<file path="src/rtl/pipe_ctrl_pkg.sv">
// -----------------------------------------------------------------------------
// pipe_ctrl_pkg
// Shared definitions for the control-signal pipeline of the pipelined core.
//   BR_W         width of the branch-kind field inside the control bundle
//   br_kind_e    branch/jump kind encodings (0 = BR_NONE, so a bubble never
//                branches)
//   *_DEF        default parameter values for the chain and its interface
//   br_taken()   resolves a branch kind against the stage-1 ALU flags
// -----------------------------------------------------------------------------
package pipe_ctrl_pkg;

  localparam int BR_W       = 4;
  localparam int BR_LSB_DEF = 0;
  localparam int CTRL_W_DEF = 12;
  localparam int STAGES_DEF = 3;

  typedef enum logic [BR_W-1:0] {
    BR_NONE = 4'd0,
    BR_BEQ  = 4'd1,
    BR_BNE  = 4'd2,
    BR_BLT  = 4'd3,
    BR_BGE  = 4'd4,
    BR_BLTU = 4'd5,
    BR_BGEU = 4'd6,
    BR_JAL  = 4'd7,
    BR_JALR = 4'd8
  } br_kind_e;

  // Codes 9..15 are unused; they resolve as not taken.
  function automatic logic br_taken(input logic [BR_W-1:0] kind,
                                    input logic            zero,
                                    input logic            lt,
                                    input logic            ltu);
    logic taken;
    taken = 1'b0;
    case (kind)
      BR_BEQ:  taken = zero;
      BR_BNE:  taken = ~zero;
      BR_BLT:  taken = lt;
      BR_BGE:  taken = ~lt;
      BR_BLTU: taken = ltu;
      BR_BGEU: taken = ~ltu;
      BR_JAL:  taken = 1'b1;
      BR_JALR: taken = 1'b1;
      default: taken = 1'b0;
    endcase
    return taken;
  endfunction

endpackage

</file>
<file path="src/rtl/pipeline_ctrl_chain_if.sv">
// -----------------------------------------------------------------------------
// pipeline_ctrl_chain_if
// Bundles every non-clock/reset signal of pipeline_ctrl_chain.
//   ctrl_d  [CTRL_W]         decoded control bundle from Decode
//   valid_d                  Decode holds a real instruction
//   stall   [STAGES+1]       bit0 = Decode, bit s = stage s (1 = hold)
//   flush   [STAGES]         bit s-1 = stage s (1 = load bubble)
//   zero_e, lt_e, ltu_e      stage-1 ALU compare flags
//   ctrl_q  [STAGES*CTRL_W]  stage s bundle at bits [s*CTRL_W-1 -: CTRL_W]
//   valid_q [STAGES]         valid bit per stage
//   pcsrc_e, jalr_e          fetch redirect / JALR target select
//   perf_retired, perf_bubbles, perf_taken [32]  only with PIPE_PERF_EN
// master = the core driving the chain, slave = pipeline_ctrl_chain.
// Optional feature macro: PIPE_PERF_EN.
// -----------------------------------------------------------------------------
interface pipeline_ctrl_chain_if
  import pipe_ctrl_pkg::*;
#(
  parameter int STAGES = STAGES_DEF,
  parameter int CTRL_W = CTRL_W_DEF
);

  logic [CTRL_W-1:0]        ctrl_d;
  logic                     valid_d;
  logic [STAGES:0]          stall;
  logic [STAGES-1:0]        flush;
  logic                     zero_e;
  logic                     lt_e;
  logic                     ltu_e;
  logic [STAGES*CTRL_W-1:0] ctrl_q;
  logic [STAGES-1:0]        valid_q;
  logic                     pcsrc_e;
  logic                     jalr_e;

`ifdef PIPE_PERF_EN
  logic [31:0] perf_retired;
  logic [31:0] perf_bubbles;
  logic [31:0] perf_taken;

  modport master (
    output ctrl_d, valid_d, stall, flush, zero_e, lt_e, ltu_e,
    input  ctrl_q, valid_q, pcsrc_e, jalr_e,
    input  perf_retired, perf_bubbles, perf_taken
  );

  modport slave (
    input  ctrl_d, valid_d, stall, flush, zero_e, lt_e, ltu_e,
    output ctrl_q, valid_q, pcsrc_e, jalr_e,
    output perf_retired, perf_bubbles, perf_taken
  );
`else
  modport master (
    output ctrl_d, valid_d, stall, flush, zero_e, lt_e, ltu_e,
    input  ctrl_q, valid_q, pcsrc_e, jalr_e
  );

  modport slave (
    input  ctrl_d, valid_d, stall, flush, zero_e, lt_e, ltu_e,
    output ctrl_q, valid_q, pcsrc_e, jalr_e
  );
`endif

endinterface

</file>
<file path="src/rtl/pipe_ctrl_stage.sv">
// -----------------------------------------------------------------------------
// pipe_ctrl_stage
// One register stage of the control pipeline: bundle plus valid bit.
// Per edge, priority flush > hold > auto-bubble > advance.
//   clk, reset         core clock, asynchronous active-low reset
//   flush_i            load a bubble this cycle
//   stall_i            hold this stage
//   stall_up_i         upstream stage is held (insert bubble if not held here)
//   ctrl_i, valid_i    upstream bundle / valid
//   ctrl_o, valid_o    this stage's bundle / valid
//   bubble_o           this stage loads a bubble this cycle (PIPE_PERF_EN only)
// -----------------------------------------------------------------------------
module pipe_ctrl_stage
  import pipe_ctrl_pkg::*;
#(
  parameter int WIDTH = CTRL_W_DEF
) (
  input  logic             clk,
  input  logic             reset,
  input  logic             flush_i,
  input  logic             stall_i,
  input  logic             stall_up_i,
  input  logic [WIDTH-1:0] ctrl_i,
  input  logic             valid_i,
`ifdef PIPE_PERF_EN
  output logic             bubble_o,
`endif
  output logic [WIDTH-1:0] ctrl_o,
  output logic             valid_o
);

  logic [WIDTH-1:0] ctrl_q, ctrl_d;
  logic             valid_q, valid_d;
  logic             load_bubble;

  always_comb begin
    ctrl_d      = ctrl_q;
    valid_d     = valid_q;
    load_bubble = 1'b0;
    if (flush_i) begin
      load_bubble = 1'b1;
    end else if (!stall_i) begin
      // Upstream is frozen while we move on: what it presents is a copy of
      // an instruction it still owns, so take a bubble instead.
      if (stall_up_i) begin
        load_bubble = 1'b1;
      end else begin
        ctrl_d  = ctrl_i;
        valid_d = valid_i;
      end
    end
    if (load_bubble) begin
      ctrl_d  = '0;
      valid_d = 1'b0;
    end
  end

  always_ff @(posedge clk or negedge reset) begin
    if (!reset) begin
      ctrl_q  <= '0;
      valid_q <= 1'b0;
    end else begin
      ctrl_q  <= ctrl_d;
      valid_q <= valid_d;
    end
  end

  assign ctrl_o  = ctrl_q;
  assign valid_o = valid_q;
`ifdef PIPE_PERF_EN
  assign bubble_o = load_bubble;
`endif

endmodule

</file>
<file path="src/rtl/pipeline_ctrl_chain.sv">
// -----------------------------------------------------------------------------
// pipeline_ctrl_chain
// Carries the decoded control bundle from Decode through STAGES registered
// stages with per-stage stall/flush, automatic bubbles and valid bits, and
// resolves branches/jumps in stage 1.
//   clk     core clock, all state on the rising edge
//   reset   asynchronous, active-low
//   bus     pipeline_ctrl_chain_if.slave (see interface header for signals)
// Parameters: STAGES (>=2), CTRL_W, BR_LSB (LSB of the branch-kind field).
// Optional feature macro: PIPE_PERF_EN adds perf_retired / perf_bubbles /
// perf_taken 32-bit wrapping counters.
// -----------------------------------------------------------------------------
module pipeline_ctrl_chain
  import pipe_ctrl_pkg::*;
#(
  parameter int STAGES = STAGES_DEF,
  parameter int CTRL_W = CTRL_W_DEF,
  parameter int BR_LSB = BR_LSB_DEF
) (
  input logic                 clk,
  input logic                 reset,
  pipeline_ctrl_chain_if.slave bus
);

  localparam int CHAIN_W = (STAGES + 1) * CTRL_W;

  // Slot 0 of the chain is the Decode input, slot s is stage s.
  logic [CHAIN_W-1:0] chain_ctrl;
  logic [STAGES:0]    chain_valid;
`ifdef PIPE_PERF_EN
  logic [STAGES-1:0]  bubble_load;
`endif

  assign chain_ctrl[CTRL_W-1:0] = bus.ctrl_d;
  assign chain_valid[0]         = bus.valid_d;

  generate
    for (genvar gi = 1; gi <= STAGES; gi++) begin : g_stage
      pipe_ctrl_stage #(
        .WIDTH (CTRL_W)
      ) u_stage (
        .clk        (clk),
        .reset      (reset),
        .flush_i    (bus.flush[gi-1]),
        .stall_i    (bus.stall[gi]),
        .stall_up_i (bus.stall[gi-1]),
        .ctrl_i     (chain_ctrl[gi*CTRL_W-1 -: CTRL_W]),
        .valid_i    (chain_valid[gi-1]),
`ifdef PIPE_PERF_EN
        .bubble_o   (bubble_load[gi-1]),
`endif
        .ctrl_o     (chain_ctrl[(gi+1)*CTRL_W-1 -: CTRL_W]),
        .valid_o    (chain_valid[gi])
      );
    end
  endgenerate

  assign bus.ctrl_q  = chain_ctrl[CHAIN_W-1:CTRL_W];
  assign bus.valid_q = chain_valid[STAGES:1];

  // Stage-1 branch resolution.
  logic [BR_W-1:0] br_field;
  logic            taken;
  logic            pcsrc;

  assign br_field = chain_ctrl[CTRL_W + BR_LSB +: BR_W];
  assign taken    = br_taken(br_field, bus.zero_e, bus.lt_e, bus.ltu_e);
  // Gated by the stall so a held branch redirects only once, in the cycle
  // it actually leaves stage 1.
  assign pcsrc       = chain_valid[1] & taken & ~bus.stall[1];
  assign bus.pcsrc_e = pcsrc;
  assign bus.jalr_e  = chain_valid[1] & (br_field == BR_JALR);

`ifdef PIPE_PERF_EN
  logic [31:0] perf_retired_q, perf_retired_d;
  logic [31:0] perf_bubbles_q, perf_bubbles_d;
  logic [31:0] perf_taken_q,   perf_taken_d;

  always_comb begin
    perf_retired_d = perf_retired_q + {31'b0, chain_valid[STAGES] & ~bus.stall[STAGES]};
    perf_bubbles_d = perf_bubbles_q + {31'b0, |bubble_load};
    perf_taken_d   = perf_taken_q   + {31'b0, pcsrc};
  end

  always_ff @(posedge clk or negedge reset) begin
    if (!reset) begin
      perf_retired_q <= '0;
      perf_bubbles_q <= '0;
      perf_taken_q   <= '0;
    end else begin
      perf_retired_q <= perf_retired_d;
      perf_bubbles_q <= perf_bubbles_d;
      perf_taken_q   <= perf_taken_d;
    end
  end

  assign bus.perf_retired = perf_retired_q;
  assign bus.perf_bubbles = perf_bubbles_q;
  assign bus.perf_taken   = perf_taken_q;
`endif

endmodule

</file>
<file path="src/flat_wrapper.sv">
// flat-port wrapper written by rule: the top's interface ports become plain ports
module pipeline_ctrl_chain_flat import pipe_ctrl_pkg::*;
#(
  parameter int STAGES = STAGES_DEF,
  parameter int CTRL_W = CTRL_W_DEF,
  parameter int BR_LSB = BR_LSB_DEF
)
  (clk, reset, bus_ctrl_d, bus_valid_d, bus_stall, bus_flush, bus_zero_e, bus_lt_e, bus_ltu_e, bus_ctrl_q, bus_valid_q, bus_pcsrc_e, bus_jalr_e);
  pipeline_ctrl_chain_if #(.STAGES(STAGES), .CTRL_W(CTRL_W)) bus_i ();
  input logic clk;
  input logic reset;
  input wire logic [$bits(bus_i.ctrl_d)-1:0] bus_ctrl_d;
  input wire logic [$bits(bus_i.valid_d)-1:0] bus_valid_d;
  input wire logic [$bits(bus_i.stall)-1:0] bus_stall;
  input wire logic [$bits(bus_i.flush)-1:0] bus_flush;
  input wire logic [$bits(bus_i.zero_e)-1:0] bus_zero_e;
  input wire logic [$bits(bus_i.lt_e)-1:0] bus_lt_e;
  input wire logic [$bits(bus_i.ltu_e)-1:0] bus_ltu_e;
  output wire logic [$bits(bus_i.ctrl_q)-1:0] bus_ctrl_q;
  output wire logic [$bits(bus_i.valid_q)-1:0] bus_valid_q;
  output wire logic [$bits(bus_i.pcsrc_e)-1:0] bus_pcsrc_e;
  output wire logic [$bits(bus_i.jalr_e)-1:0] bus_jalr_e;
  assign bus_i.ctrl_d = bus_ctrl_d;
  assign bus_i.valid_d = bus_valid_d;
  assign bus_i.stall = bus_stall;
  assign bus_i.flush = bus_flush;
  assign bus_i.zero_e = bus_zero_e;
  assign bus_i.lt_e = bus_lt_e;
  assign bus_i.ltu_e = bus_ltu_e;
  assign bus_ctrl_q = bus_i.ctrl_q;
  assign bus_valid_q = bus_i.valid_q;
  assign bus_pcsrc_e = bus_i.pcsrc_e;
  assign bus_jalr_e = bus_i.jalr_e;
  pipeline_ctrl_chain #(.STAGES(STAGES), .CTRL_W(CTRL_W), .BR_LSB(BR_LSB)) u_core (.clk(clk), .reset(reset), .bus(bus_i));
endmodule
</file>
<file path="config.mk">
export PLATFORM = ihp-sg13g2
export DESIGN_NAME = pipeline_ctrl_chain_flat
export DESIGN_NICKNAME = d
export VERILOG_FILES = /design/src/rtl/pipe_ctrl_pkg.sv /design/src/rtl/pipeline_ctrl_chain_if.sv /design/src/rtl/pipe_ctrl_stage.sv /design/src/rtl/pipeline_ctrl_chain.sv /design/src/flat_wrapper.sv
export SDC_FILE = /design/constraint.sdc
export NUM_CORES = 1
export LEC_CHECK = 0
export ABC_AREA = 1
export BUFFER_PORTS_ARGS = -buffer_cell sg13g2_buf_2
export CAP_MARGIN = 20
export CORE_MARGIN = 20
export CORE_UTILIZATION = 58
export CTS_BUF_LIST = sg13g2_buf_16
export DETAILED_ROUTE_END_ITERATION = 12
export GPL_TIMING_DRIVEN = 0
export PLACE_DENSITY = 0.88
export SLEW_MARGIN = 20
export SYNTH_ARGS = -nofsm -noshare
export SYNTH_HDL_FRONTEND = slang
export SYNTH_HIERARCHICAL = 1
export SYNTH_SLANG_ARGS = --single-unit
</file>
<file path="constraint.sdc">
create_clock -name clk -period 1.5 [get_ports clk]
set_input_delay 0 -clock clk [delete_from_list [all_inputs] [get_ports clk]]
set_output_delay 0 -clock clk [all_outputs]
set_load 0.01 [all_outputs]
</file>
==> metrics.cfg, run 1 <==
[routing]
drcViolationCount = 0
vias = 1883
wl_per_cell_microns = 20.8
drt_wl_total_microns = 7640
via_per_inst = 5.12
drtIter0Drc = 87
antenna_left = 0
dr.pass1.iters = 4

[worst_setup_path]
max_stage_delay_ns = 0.27
critical_path.slowest_cell = dfrbpq_1
arrival_ns = 0.92
r2r-start = u_core/g_stage[1].u_stage/ctrl_o[0]
crit_path_frequent_cell = nand2_1
start_kind = flop
crit_start = u_core/g_stage[1].u_stage/ctrl_o[1]
required_ns = 1.50
crit_chain = nand2_1, nand2_1, nand2_1, nand2_1, nand3_1, a21oi_1, buf_2
crit_fanout = 7
end_kind = output pin
path_class = flop to output pin

[synth]
synth.area.top_cells = dfrbpq_1 47%, nand2_1 15%, nand3_1 9.7%
synthCells = 275
yosys.area.top_type = dfrbpq_1
synth.area.mux_share_pct = 0
yosys.area.top_type_share_pct = 47.4
seq_area_frac_synth_pct = 47.4
postSynthAreaPerCell_sq_um = 14.7
synth_comb_area_leader = simple AND/OR/NAND/NOR gates
ys_seq_elements = 39
synth_compound_area_share_pct = 0.450
syn_nets = 300
ys_warn_count = 7
synth_cell_type_count = 12
netlist_area_sq_mm = 0.00403
synth-simple-area-share_pct = 35.5
synthXorXnorAreaFrac_pct = 0

[hold_path]
min_from = bus_ctrl_d[8]
hold_path_class = primary input to flop

[clock_tree]
post_cts.repair.setup_buffers = 0
clock-root-buffer = buf_16
cts_tree = done
cts_buffers = 9
clk_latency_ns = 0.16
clockBufferDepth = 2
htree_levels = 3
ctsResizeCount = 0
ctsHoldBuffers = 0
clock-sinks = 39
path_clk_slew_ns = 0.02

[timing]
tightest_slew_ns = 0.246
fanout_violations = 0
rsz0062_at_grt = false
slew_viol_final = 0
fin_tns_setup_ns = 0
hold_slack_ns = 0.0577
min_period_ns = 0.919
slew_headroom_pct = 90.2
fin_crit_sh_pct = 61.2
fmax_ghz = 1.09
finalClockSkew_ns = 0.00207
final_hold_viol_count = 0
setup_viol = 0

[layout]
area_delta_synth_final_pct = 28.1
nets = 394
num_antenna_cells = 0
drive_above_1_share_pct = 31.0
fill_cells = 283

[status]
status = finished clean

[die]
io_pins = 66
rows = 21
start_util_pct = 61.1
core-area_sq_mm = 0.00659
taps = 0
die_x_microns = 123
die_h_microns = 123
die_area_sq_mm = 0.0152

[flow_run]
cap_violations = 0

[placed_design]
io_buffers = 64
dp_hpwl_microns = 6090
gp_congestion = 0.541

[pwr]
leakage_nw = 133
power_density_mw_per_mm2 = 548
ir_drop_v = 0.00388

[grt]
gr-total-overflow = 0
grt_pass1_wl_microns = 12100
first_global_vias = 1934
track_usage_pct = 7.21
grt_antenna_before_repair = 0
grt_max_degree = 11

[layout by cell type (no fill, tap or decap)]
master,netlist,routed
a21oi_1,2,2
buf_1,0,19
buf_16,3,12
buf_2,0,64
buf_8,12,12
dfrbpq_1,39,39
inv_1,45,46
inv_2,1,1
nand2_1,84,84
nand2b_1,2,2
nand3_1,43,43
nor2_1,18,18
nor2_2,25,25
nor2b_1,1,1
[cells by family (layout without fill, tap and decap cells)]
kind of cell	count (synthesis)	in the layout
AOI/OAI and AO/OA	2	2
buffers and inverters	61	154
DFF	39	39
and+or+nand+nor	173	173
[layer usage]
layer   wire length, microns  part of all wire, %  GRT usage, %  vias up
Metal5                     0                    0             0        -
Metal3                  3290                   43          11.2       28
Metal4                   124                  1.6             0        0
Metal1                     -                    -             -     1044
Metal2                  4220                   55          18.6      811
[critical path, delay by kind of cell, from the launching register on]
family,cells,cell delay [ns]
flip-flops,1,0.27
buffers and inverters,1,0.10
AND/OR/NAND/NOR,5,0.30
AO/OA/AOI/OAI,1,0.09
[per-stage QoR]
step	area, sq um	worst slack (ns)	std cells	utilization (%)	power [W]
after detailed placement	4730	0.653	356	71.8	0.00164
final	5160	0.581	368	78.3	0.00283
after global placement	4610	0.808	339	69.9	0.00162
after floorplan	4030	0.908	275	-	0.00156
after CTS	5150	0.579	366	78.1	0.00284
after global routing	5160	0.485	368	78.3	0.00290
[power breakdown]
group / switching [W] / total [W] / internal, W
combinational: 0.0000941 / 0.000187 / 0.0000924
sequential: 0.0000109 / 0.00144 / 0.00143
clock: 0.000326 / 0.00120 / 0.000871
[path summary, 6_finish.rpt]
kind                            slack, ns  depth (start not counted)                              endpoint
worst max-delay path                 0.58                          7                           bus_pcsrc_e
worst min-delay path                 0.06                          5   u_core/g_stage[1].u_stage/ctrl_o[8]
worst max register to register       0.86                          4   u_core/g_stage[2].u_stage/ctrl_o[0]
worst min register to register       0.30                          2  u_core/g_stage[3].u_stage/ctrl_o[11]
max in group asynchronous            0.83                          4   u_core/g_stage[2].u_stage/ctrl_o[7]
min in group asynchronous            0.32                          3   u_core/g_stage[2].u_stage/ctrl_o[5]
[state kept, by name, summed over array words and instances (netlist names)]
name,count
u_core/g_stage.u_stage/ctrl_o,36
u_core/g_stage.u_stage/valid_o,3
[final cells by class]
class	count	area, sq um	area share [%]
Multi-Input combinational cell	175	1450	28.0
Inverter	46	252	4.89
Buffer	15	419	8.12
Clock inverter	1	5.44	0.105
Timing Repair Buffer	83	719	13.9
Clock buffer	9	408	7.91
Sequential cell	39	1910	37.0
[synthesized netlist by cell type]
library cell and instances:
inv_1 45, inv_2 1, nor2b_1 1, dfrbpq_1 39, nand2_1 84, nor2_2 25, buf_16 3, nor2_1 18
buf_8 12, nand3_1 43, nand2b_1 2, a21oi_1 2
Note: power is estimated with default switching activity, not from simulation.
==> run 2: changes to the inputs <==
- CORE_UTILIZATION: 58 -> 54
- PLACE_DENSITY: 0.88 -> 0.82
- clock period: 1.5 -> 0.93 ns (I/O delays scaled with it)
==> run 2 against run 1 <==
Net effect:
- first-iteration DRC count is 8.0% lower
- via count fell by 1.1%
- sequential share of layout area about the same
- clock skew is 0.0011 ns higher
- total power grew 61%
- largest power group unchanged
- highest routed layer unchanged
==> metrics.cfg, run 2 (synthesis results as in run 1) <==
[layout]
num_antenna_cells = 0  ; unchanged
fill_cells = 357  ; +26%
seqCellArea_sq_mm = 0.00191  ; about the same
largest_reg_flops = 36  ; unchanged
nets = 394  ; unchanged
multi_input_area_sq_mm = 0.00145  ; unchanged
final_cell_mix = 84 x nand2_1, 64 x buf_2, 46 x inv_1
final_common_cell = nand2_1
area_delta_synth_final_pct = 28.1  ; about the same
drive_above_1_share_pct = 31.3  ; +0.27 points
fin_util_pct = 72.3  ; -6.0 points
fin_area_sq_mm = 0.00516  ; about the same

[worst_setup_path]
required_ns = 0.93  ; -0.57 ns
r2r_cells = 4  ; unchanged
crit_fanout = 7  ; unchanged
end_kind = output pin
start_kind = flop
path_class = flop to output pin
r2r-start = u_core/g_stage[1].u_stage/ctrl_o[1]
crit_start = u_core/g_stage[1].u_stage/ctrl_o[1]
arrival_ns = 0.85  ; -0.07 ns

[timing]
slew_headroom_pct = 90.7  ; +0.52 points
slew_viol_final = 0  ; unchanged
fanout_violations = 0  ; unchanged
final_hold_viol_count = 0  ; unchanged
rsz0062_at_grt = false
finalClockSkew_ns = 0.00320  ; +0.00113 ns
min_period_ns = 0.849
tightest_slew_ns = 0.233  ; -0.0129 ns
worst_slack_ns = 0.0812  ; -0.500 ns
fin_crit_sh_pct = 91.3
fmax_ghz = 1.18
setup_viol = 0  ; unchanged
fin_tns_setup_ns = 0  ; unchanged

[hold_path]
hold_path_class = primary input to flop
min_from = bus_stall[3]
hold_path_depth = 4  ; -1

[placed_design]
io_buffers = 64  ; unchanged
pre_cts_slack_ns = 0.0479  ; -0.605 ns
dpl_cell_area_sq_mm = 0.00473  ; unchanged
dp_hpwl_microns = 5790  ; -5.0%
gp_congestion = 0.538  ; -0.52%

[grt]
first_global_vias = 1892  ; -2.2%
grt_pass1_wl_microns = 11400  ; -5.6%
track_usage_pct = 6.57  ; -0.64 points
gr-total-overflow = 0  ; unchanged
grt_antenna_before_repair = 0  ; unchanged
grt_max_degree = 11  ; unchanged

[pwr]
combPwrFrac_pct = 6.6  ; about the same
ir_drop_v = 0.00500  ; +29%
seqPwrFrac_pct = 51.2  ; +0.2 points
swShare_pct = 14.9  ; -0.31 points
power_density_mw_per_mm2 = 880  ; +61%
p_sw_w = 0.000679  ; +57%
leakage_nw = 163  ; +22%
intPower_w = 0.00386  ; +61%
clock_power_share_pct = 42.2  ; -0.2 points

[clock_tree]
cts_buffers = 9  ; unchanged
ctsHoldBuffers = 0  ; unchanged
cts_tree = done
clockBufferDepth = 2  ; unchanged
path_clk_slew_ns = 0.02  ; about the same
htree_levels = 3  ; unchanged
clk_latency_ns = 0.16  ; about the same
clock-sinks = 39  ; unchanged
clock-root-buffer = buf_16

[routing]
drt_wl_total_microns = 7250  ; -5.2%
wl_per_cell_microns = 19.7  ; -5.2%
vias = 1863  ; -1.1%
dr.pass1.iters = 4  ; unchanged
antenna_left = 0  ; unchanged
via_per_inst = 5.06  ; -1.1%
drcViolationCount = 0  ; unchanged
drtIter0Drc = 80  ; -8.0%

[die]
core-area_sq_mm = 0.00715  ; +8.4%
rows = 22  ; +4.8%
die_area_sq_mm = 0.0160  ; +5.0%
taps = 0  ; unchanged
die_h_microns = 126  ; +2.5%
start_util_pct = 56.4  ; -4.7 points
io_pins = 66  ; unchanged
die_x_microns = 126  ; +2.5%

[flow_run]
cap_violations = 0  ; unchanged

[status]
status = finished clean

[run 2: metal layers]
metal	up-vias	global-route usage [%]	routed length [microns]
Metal2	793	16.1	3830
Metal1	1042	-	-
Metal4	0	0.120	125
Metal3	28	10.8	3290
Metal5	-	0	0
[run 2: power by group through the flow]
| stage | sequential [W] | combinational [W] | clock (W) |
|---|---|---|---|
| detailed placement | 0.00234 | 0.000297 | 0 |
| CTS | 0.00233 | 0.000299 | 0.00195 |
| finish | 0.00233 | 0.000298 | 0.00192 |
| floorplan | 0.00235 | 0.000174 | 0 |
| global route | 0.00233 | 0.000326 | 0.00201 |
| global placement | 0.00234 | 0.000275 | 0 |
[run 2: critical path, stage by stage, from the launching register on]
cell and delay, ns:
dfrbpq_1 0.26, nand2_1 0.08, nand2_1 0.04, nand2_1 0.05, nand2_1 0.04, nand3_1 0.07
a21oi_1 0.07, buf_2 0.09
[run 2: through the flow]
stage | instances | hold WS, ns | power, W
final | 368 | 0.0511 | 0.00454
after global routing | 368 | 0.0499 | 0.00466
after CTS | 366 | 0.0385 | 0.00457
after detailed placement | 356 | 0.213 | 0.00264
after global placement | 339 | 0.210 | 0.00262
after floorplan | 275 | 0.0947 | 0.00252
[run 2: worst paths after layout]
kind / to / slack, ns
setup / recovery: bus_pcsrc_e / 0.08
max in group asynchronous: u_core/g_stage[3].u_stage/ctrl_o[11] / 0.24
hold reg to reg: u_core/g_stage[3].u_stage/valid_o / 0.30
min in group asynchronous: u_core/g_stage[3].u_stage/ctrl_o[5] / 0.35
setup reg to reg: u_core/g_stage[2].u_stage/ctrl_o[1] / 0.36
hold / removal: u_core/g_stage[3].u_stage/ctrl_o[10] / 0.05
[run 2: layout make-up]
type / instances / share of cell area [%]
Buffer: 15 / 8.12
Clock inverter: 1 / 0.105
Multi-Input combinational cell: 175 / 28.0
Timing Repair Buffer: 83 / 13.9
Inverter: 46 / 4.88
Clock buffer: 9 / 7.91
Sequential cell: 39 / 37.0
[run 2: timing repair]
item                                    4_1_cts  5_1_grt
resized for setup                             0        1
endpoints found under the setup margin        0        1
setup buffers                                 0        0
==> run 3: changes to the inputs <==
- CORE_UTILIZATION: 54 -> 51
- PLACE_DENSITY: 0.82 -> 0.81
- SYNTH_HIERARCHICAL: 1 -> not set
==> run 3 against run 2 <==
Net effect:
- first-iteration DRC count down 25%
- core utilization up 0.98 points
- sequential power about the same
- sequential cell count unchanged
- synthesized cell count down 29%
- clock power about the same
- sequential share of layout area up 6.3 points
==> metrics.cfg, run 3 <==
[synth]
netlist_area_sq_mm = 0.00327  ; -19%
ys_top_cells_by_count = 42 x inv_1, 42 x nand3_1, 40 x o21ai_1
synth.area.top_cells = dfrbpq_1 58%, nand3_1 12%, o21ai_1 11%
ys_seq_elements = 39  ; unchanged
synth-simple-area-share_pct = 16.3  ; -19 points
synth_compound_area_share_pct = 11.7  ; +11 points
postSynthAreaPerCell_sq_um = 16.8  ; +15%
ys_warn_count = 1  ; -6
seq_area_frac_synth_pct = 58.5  ; +11 points
synth_comb_area_leader = simple AND/OR/NAND/NOR gates
synth-main-ff-cell = dfrbpq_1
synth_cell_type_count = 13  ; +1
yosys.area.top_type = dfrbpq_1
synth.area.mux_share_pct = 0  ; unchanged
syn_nets = 219  ; -27%
synthCells = 194  ; -29%
synthXorXnorAreaFrac_pct = 0  ; unchanged
yosys.area.top_type_share_pct = 58.5  ; +11 points

[worst_setup_path]
r2r_setup_slack_ns = 0.37  ; about the same
timing.rr.end = u_core.g_stage[1].u_stage.ctrl_o[1]
end_kind = output pin
path_class = flop to output pin
required_ns = 0.93  ; about the same
r2r_cells = 3  ; -1
start_kind = flop
r2r-start = u_core.g_stage[1].u_stage.ctrl_o[1]
max_stage_delay_ns = 0.20  ; -0.06 ns
arrival_ns = 0.89  ; +0.04 ns
crit_fanout = 6  ; -1
crit_chain = buf_1, nand3_1, nand2_1, nand2_1, nand3_1, a21oi_1, buf_2
critical_path.slowest_cell = dfrbpq_2

[pwr]
leakage_nw = 138  ; -15%
power_w = 0.00446  ; -1.8%
power_density_mw_per_mm2 = 1010  ; +15%
ir_drop_v = 0.00499  ; -0.11%

[layout]
area_delta_synth_final_pct = 35.0
num_antenna_cells = 0  ; unchanged
largest_reg_flops = 36  ; unchanged
final_common_cell = buf_2
nets = 314  ; -20%
final_cell_mix = 65 x buf_2, 43 x inv_1, 42 x nand3_1
fin_area_sq_mm = 0.00441  ; -15%
drive_above_1_share_pct = 32.3  ; +1.0 points

[routing]
drtIter0Drc = 60  ; -25%
via_per_inst = 5.26  ; +4.0%
dr.pass1.iters = 4  ; unchanged
wl_per_cell_microns = 23.2  ; +18%
antenna_left = 0  ; unchanged
drcViolationCount = 0  ; unchanged
drt_wl_total_microns = 6690  ; -7.7%
vias = 1516  ; -19%

[grt]
grt_max_degree = 9  ; -2
grt_antenna_before_repair = 0  ; unchanged
grt_pass1_wl_microns = 9970  ; -13%
first_global_vias = 1524  ; -19%
track_usage_pct = 6.52  ; -0.049 points
gr-total-overflow = 0  ; unchanged

[timing]
fmax_ghz = 1.13  ; -4.3%
setup_viol = 0  ; unchanged
fanout_violations = 0  ; unchanged
slew_viol_final = 0  ; unchanged
min_period_ns = 0.887  ; +0.0385 ns
final_hold_viol_count = 0  ; unchanged
finalClockSkew_ns = 0.00132  ; -0.00188 ns
slew_headroom_pct = 91.5  ; +0.80 points
tightest_slew_ns = 0.213  ; -0.0200 ns
fin_crit_sh_pct = 95.4  ; +4.1 points
fin_tns_setup_ns = 0  ; unchanged

[clock_tree]
clock-root-buffer = buf_16
cts_tree = done
clockBufferDepth = 2  ; unchanged
clk_latency_ns = 0.16  ; about the same
path_clk_slew_ns = 0.02  ; about the same
ctsHoldBuffers = 0  ; unchanged
htree_levels = 3  ; unchanged
clock-sinks = 39  ; unchanged
cts_buffers = 9  ; unchanged

[hold_path]
hold_path_class = primary input to flop
hold_path_depth = 3  ; -1
min_from = bus_ctrl_d[7]
worstHoldEndpoint = u_core.g_stage[1].u_stage.ctrl_o[7]

[die]
die_h_microns = 120  ; -5.0%
core-area_sq_mm = 0.00602  ; -16%
die_x_microns = 120  ; -5.0%
taps = 0  ; unchanged
die_area_sq_mm = 0.0144  ; -9.8%
io_pins = 66  ; unchanged
rows = 20  ; -9.1%
start_util_pct = 54.2  ; -2.2 points

[placed_design]
io_buffers = 65  ; +1.6%
dp_hpwl_microns = 5410  ; -6.6%
dpl_cell_area_sq_mm = 0.00397  ; -16%
gp_congestion = 0.560  ; +4.0%

[flow_run]
cap_violations = 0  ; unchanged

[status]
status = finished clean

run 3: cell count changes after synthesis, moves of 6 or more:
cell / delta
nand2_1: -76
buf_8: -6
nor2_2: -21
o21ai_1: +40
nor2_1: -17
run 3: cell type report:
cell class                 count  area [sq um]
clock buffer                   9           408
inverter                      43           236
multi-input combinational    100           914
clock inverter                 1          5.44
buffer                        12           207
fill                         255          1610
sequential                    39          1910
timing repair buffer          84           728
run 3: power by group:
part	total (W)	switching [W]	internal, W
clock network	0.00191	0.000510	0.00141
logic	0.000221	0.000120	0.000101
registers	0.00233	0.0000150	0.00231
total	0.00446	0.000645	0.00382
run 3: cell families (layout without fill, tap and decap cells):
group / after synthesis / in the layout
AOI/OAI and AO/OA: 42 / 42
buffers and inverters: 55 / 149
DFF: 39 / 39
and+or+nand+nor: 58 / 58
run 3: what timing repair did:
action / 4_1_cts / 5_1_grt
setup endpoints to repair: 0 / 1
setup buffers: 0 / 3
resized for setup: 0 / 2
run 3: layer usage:
layer	up-vias	part of all wire, %	track usage (%)	wire, microns
Metal3	34	44	10.1	2970
Metal4	0	3.2	0	211
Metal1	847	-	-	-
Metal2	635	52	16.8	3510
Metal5	-	0	0	0
run 3: critical path: cells and delay by family (launching register included):
family	cells	cell delay [ns]
AND/OR/NAND/NOR	4	0.27
AO/OA/AOI/OAI	1	0.08
buffers and inverters	2	0.18
flip-flops	1	0.20
run 3: how the worst max path moves through the flow:
stage	end	slack, ns	cells after the start	from
floorplan	bus_pcsrc_e	0.34	6	u_core.g_stage[1].u_stage.ctrl_o[1]
global placement	bus_pcsrc_e	0.23	7	u_core.g_stage[1].u_stage.ctrl_o[0]
detailed placement	u_core.g_stage[1].u_stage.ctrl_o[10]	0.04	7	bus_stall[1]
CTS	bus_pcsrc_e	0.05	7	u_core.g_stage[1].u_stage.ctrl_o[1]
global route	bus_pcsrc_e	-0.05	7	u_core.g_stage[1].u_stage.ctrl_o[1]
finish	bus_pcsrc_e	0.04	7	u_core.g_stage[1].u_stage.ctrl_o[1]
run 3: through the flow:
stage	setup slack [ns]	instances	util [%]	hold slack [ns]
4_1_cts	0.0459	285	72.8	0.00748
3_5_place_dp	0.0359	275	66.0	0.175
5_1_grt	-0.0479	288	73.3	0.0147
6_report	0.0427	288	73.3	0.0121
2_1_floorplan	0.337	194	-	0.0970
3_3_place_gp	0.230	259	64.0	0.171
